$ cat config.mk
export PLATFORM = ihp-sg13g2
export DESIGN_NAME = ifu_align
export DESIGN_NICKNAME = d
export VERILOG_FILES = /design/src/rtl/ifu_align.sv
export SDC_FILE = /design/constraint.sdc
export NUM_CORES = 1
export LEC_CHECK = 0
export BUFFER_PORTS_ARGS = -buffer_cell sg13g2_buf_2
export CORE_UTILIZATION = 48
export DETAILED_ROUTE_END_ITERATION = 7
export GPL_TIMING_DRIVEN = 0
export PLACE_DENSITY = 0.74
export SLEW_MARGIN = 20
export SYNTH_ARGS = -nofsm -noshare
export SYNTH_HDL_FRONTEND = slang
export SYNTH_SLANG_ARGS = --single-unit
$ cat constraint.sdc
create_clock -name clk -period 2 [get_ports clk]
set_clock_uncertainty 0.2 [all_clocks]
set_input_delay 0.4 -clock clk [delete_from_list [all_inputs] [get_ports clk]]
set_output_delay 0.4 -clock clk [all_outputs]
set_load 0.1 [all_outputs]
$ cat src/rtl/ifu_align.sv
// Instruction aligner: buffers 32-bit fetch words as a 3-entry halfword queue
// and emits one 16-bit or 32-bit instruction per handshake with its PC.
module ifu_align #(
  parameter int unsigned          XLEN     = 64,
  parameter logic [XLEN-1:0]      RESET_PC = XLEN'(64'h0000_0000_8000_0000)
) (
  input  logic            clk,
  input  logic            rst,
  input  logic            fetch_valid,
  input  logic [31:0]     fetch_data,
  output logic            fetch_ready,
  output logic            instr_valid,
  output logic [31:0]     instr_data,
  output logic [XLEN-1:0] instr_pc,
  input  logic            instr_ready,
  input  logic            flush,
  input  logic [XLEN-1:0] flush_pc
);

  logic [15:0]     hq_q [3];
  logic [15:0]     hq_d [3];
  logic [1:0]      count_q, count_d;
  logic [XLEN-1:0] pc_q, pc_d;
  logic            drop_q, drop_d;

  logic            head_c;
  logic            cons, acc;
  logic [1:0]      ncons, rem;

  // All outputs are functions of registered state only.
  always_comb begin
    head_c      = (hq_q[0][1:0] != 2'b11);
    instr_valid = ((count_q != 2'd0) && head_c) || ((count_q >= 2'd2) && !head_c);
    fetch_ready = (count_q <= 2'd1);
    instr_data  = head_c ? {16'h0000, hq_q[0]} : {hq_q[1], hq_q[0]};
    instr_pc    = pc_q;
  end

  always_comb begin
    cons  = instr_valid && instr_ready;
    acc   = fetch_valid && fetch_ready;
    ncons = cons ? (head_c ? 2'd1 : 2'd2) : 2'd0;
    rem   = count_q - ncons;

    // Shift the head out first; entries at or beyond rem are don't-care.
    case (ncons)
      2'd1:    hq_d = '{hq_q[1], hq_q[2], hq_q[2]};
      2'd2:    hq_d = '{hq_q[2], hq_q[2], hq_q[2]};
      default: hq_d = hq_q;
    endcase

    count_d = rem;
    drop_d  = drop_q;
    pc_d    = pc_q + XLEN'({ncons, 1'b0});

    // Accept only happens with count<=1, so rem<=1 and rem+1 stays in range.
    if (acc) begin
      if (drop_q) begin
        hq_d[rem] = fetch_data[31:16];
        count_d   = rem + 2'd1;
        drop_d    = 1'b0;
      end else begin
        hq_d[rem]         = fetch_data[15:0];
        hq_d[rem + 2'd1]  = fetch_data[31:16];
        count_d           = rem + 2'd2;
      end
    end

    if (flush) begin
      count_d = '0;
      pc_d    = flush_pc & ~XLEN'(1);
      drop_d  = flush_pc[1];
    end
  end

  always_ff @(posedge clk) begin
    if (rst) begin
      count_q <= '0;
      pc_q    <= RESET_PC;
      drop_q  <= 1'b0;
    end else begin
      count_q <= count_d;
      pc_q    <= pc_d;
      drop_q  <= drop_d;
    end
    hq_q <= hq_d;
  end

endmodule

==> impl_metrics.csv <==
group,metric,value,unit
floorplanning,io_pins,199,
drt,wl_metal3,15000,um
drt,dr.pass1.iters,4,
placement,dp.cells,1175,
critical_path,rr_startpoint,"instr_pc[15]$_SDFF_PP0_",
drt,routedWlPerCell,27.6,um
critical_path,crit_path_start_kind,"flop",
drt,wirelength,34500,um
clock_tree,cts_buffers,49,
logic_synthesis,synth_seq_area_share,0.439,
logic_synthesis,yosysMostFrequentCell,"dfrbpq_1",
drt,wl_metal2,17800,um
clock_tree,clk_pin_slew,20,ps
logic_synthesis,netlist_area,12700,um2
hold_path,min_to,"instr_pc[18]$_SDFF_PP0_",
power_and_ir_drop,vdd_drop_max,9.62,mV
power_and_ir_drop,power-per-cell-area,480,nW/um2
global_routing,grt_start_max_net_pins,17,
clock_tree,clockBufferDepth,3,
flow_run,drv_cap,0,
power_and_ir_drop,finalPower,8.48,mW
clock_tree,cts_tree,"built",
critical_path,crit_fanout,8,
sta,fanout_violations,1,
cells_and_area,layout-drive-gt1-share,0.239,
cells_and_area,final-instance-count-excl-fill,1251,
sta,tns,0,ps
placement,portBuffers,193,
placement,dp.final_hpwl,26900,um
logic_synthesis,synth.largest_area_cell,"dfrbpq_1",
floorplanning,coreArea,25800,um2
hold_path,holdPathStages,3,
critical_path,r2r_end,"instr_pc[50]$_SDFF_PP0_",
logic_synthesis,yosysTopAreaCellShare,0.439,
cells_and_area,antenna_cells,0,
sta,drv_slew,0,
critical_path,critPathKind,"flop to output port",
sta,rsz0062_at_grt,"yes",
cells_and_area,nets,1340,
critical_path,rr_worst_depth,10,
hold_path,hp-class,"input pin to flop",
sta,slew_headroom,0.801,
power_and_ir_drop,p_leak,630,nW
logic_synthesis,synth_commonest_cells,"114 x dfrbpq_1, 89 x nand2_1, 85 x o21ai_1",
global_routing,antenna_found_initial,0,
status,violations,"fanout limit",
global_routing,gr-total-overflow,0,
drt,dr_wl_metal4,1630,um
floorplanning,tap_cells,0,
sta,finalHoldViolations,0,
cells_and_area,area_growth,39.1,%
status,outcome,"finished with violations",
hold_path,hold_start,"flush_pc[18]",
clock_tree,root_buffer,"buf_8",
logic_synthesis,ys_types,35,
critical_path,cp.arrival,1310,ps
sta,final-setup-viol-count,0,
drt,ant_nets,0,
drt,via_per_inst,5.72,
critical_path,worst-r2r-setup-slack,100,ps
clock_tree,clock_latency,360,ps
logic_synthesis,ys.flop_type,"dfrbpq_1",
global_routing,grt_pass1_wl,51800,um
floorplanning,die_x,198,um
drt,dr.first_iter.drc_count,435,
logic_synthesis,ys_top_cells_by_area,"dfrbpq_1 44%, mux2_1 7.9%, o21ai_1 6.1%, a21oi_1 5.4%, nand2_1 5.1%",
clock_tree,htree_levels,5,
global_routing,first_global_vias,7369,
sta,fmax,524,MHz
cells_and_area,postLayoutCoreUtil,0.686,
logic_synthesis,synth-seq-cells,114,
floorplanning,start_util,0.493,
placement,gp_routability_congestion,0.562,
floorplanning,fp-row-count,42,
critical_path,crit_start,"hq_q[32]$_DFF_P_",
drt,route.vias.total,7156,
global_routing,grt_usage,0.117,
sta,fin_crit,1910,ps
logic_synthesis,yosysWarnings,1,
floorplanning,dieArea,39100,um2
logic_synthesis,netlist_instances,819,
drt,drc,0,
logic_synthesis,avgSynthCellArea,15.5,um2
floorplanning,die_h,198,um
sta,fin_crit_sh,0.954,
clock_tree,cts_sinks,114,
critical_path,cp_data_required_time,1400,ps
sta,tightest_slew,500,ps
critical_path,setup.worst_path.end_class,"output port",
## routing by layer
| metal | track usage | vias to the layer above | share of wire |
|---|---|---|---|
| Metal5 | 0 | - | 0.0018 |
| Metal4 | 0.00612 | 10 | 0.047 |
| Metal3 | 0.184 | 241 | 0.43 |
| Metal2 | 0.289 | 3232 | 0.52 |
| Metal1 | - | 3673 | - |
## worst max-delay path by stage
stage	endpoint
final	instr_valid
after detailed placement	hq_q[7]$_DFFE_PP_
after floorplan	instr_pc[20]$_SDFF_PP0_
after global placement	instr_data[28]
after CTS	hq_q[7]$_DFFE_PP_
after global routing	instr_pc[50]$_SDFF_PP0_
## kinds of logic (layout without fill, tap and decap cells)
group           Yosys count  count (layout)  synth area share
mux                      55              55            0.0785
compound gates          184             184             0.138
xor+xnor                 53              53            0.0605
other cells               2             115           0.00114
flops                   114             114             0.439
buf+inv                 102             421            0.0594
simple gates            309             309             0.223
## sequential cells by signal, summed over array words and instances, names as in the netlist
register and count:
hq_q 48, count_q 2, drop_q 1, instr_pc 63
## critical path, stage by stage, from the launching register on
cell and delay (ps):
dfrbpq_2 200, nand2_1 50, buf_4 90, buf_4 110, a21oi_2 80, inv_2 60
buf_2 100, buf_4 130, buf_8 120
## stage by stage
stage                     area, um2  hold WS (ps)  setup slack (ps)
final                         17700          21.3              91.3
after global routing          17700          3.51             -63.3
after CTS                     17500          3.40              3.64
after detailed placement      15600           124              -331
after global placement        15300           122              5.88
after floorplan               13500           107              47.1
## power breakdown
group | switching (mW) | internal [mW]
Clock | 0.956 | 2.39
Sequential | 0.165 | 3.46
Combinational | 1.00 | 0.507
Total | 2.12 | 6.36
## what timing repair did
item                                   in CTS  in global routing
gates resized for setup                    33                 25
endpoints found under the hold margin       6                  1
pin swaps                                   3                  7
gates cloned                                0                  0
hold buffers                                6                  1
setup endpoints to repair                  49                 58
setup buffers                               2                  5
## cell usage in the layout, fill, tap and decap left out, types with 2 or more instances in the layout
master / instances
a21o_1: 8
a21oi_1: 75
a21oi_2: 2
a221oi_1: 7
a22oi_1: 7
and2_1: 40
and3_1: 10
and4_1: 9
buf_1: 105
buf_16: 16
buf_2: 205
buf_4: 9
buf_8: 45
dfrbpq_1: 110
dfrbpq_2: 4
dlygate4sd3_1: 7
inv_1: 33
mux2_1: 55
nand2_1: 89
nand2b_1: 4
nand3_1: 40
nand3b_1: 2
nand4_1: 24
nor2_1: 31
nor2b_1: 9
nor3_1: 28
nor3_2: 5
nor4_1: 4
nor4_2: 8
o21ai_1: 85
tiehi: 114
xnor2_1: 35
xor2_1: 18
## cell type report
class                      instances  area [um2]
fill                            1276        8080
multi-input combinational        601        6410
sequential                       114        5590
timing repair buffer             257        2500
clock buffer                      49        1500
tie                              115         835
buffer                            81         648
inverter                          20         111
clock inverter                    14        76.2
Note: power is estimated with default switching activity, not from simulation.
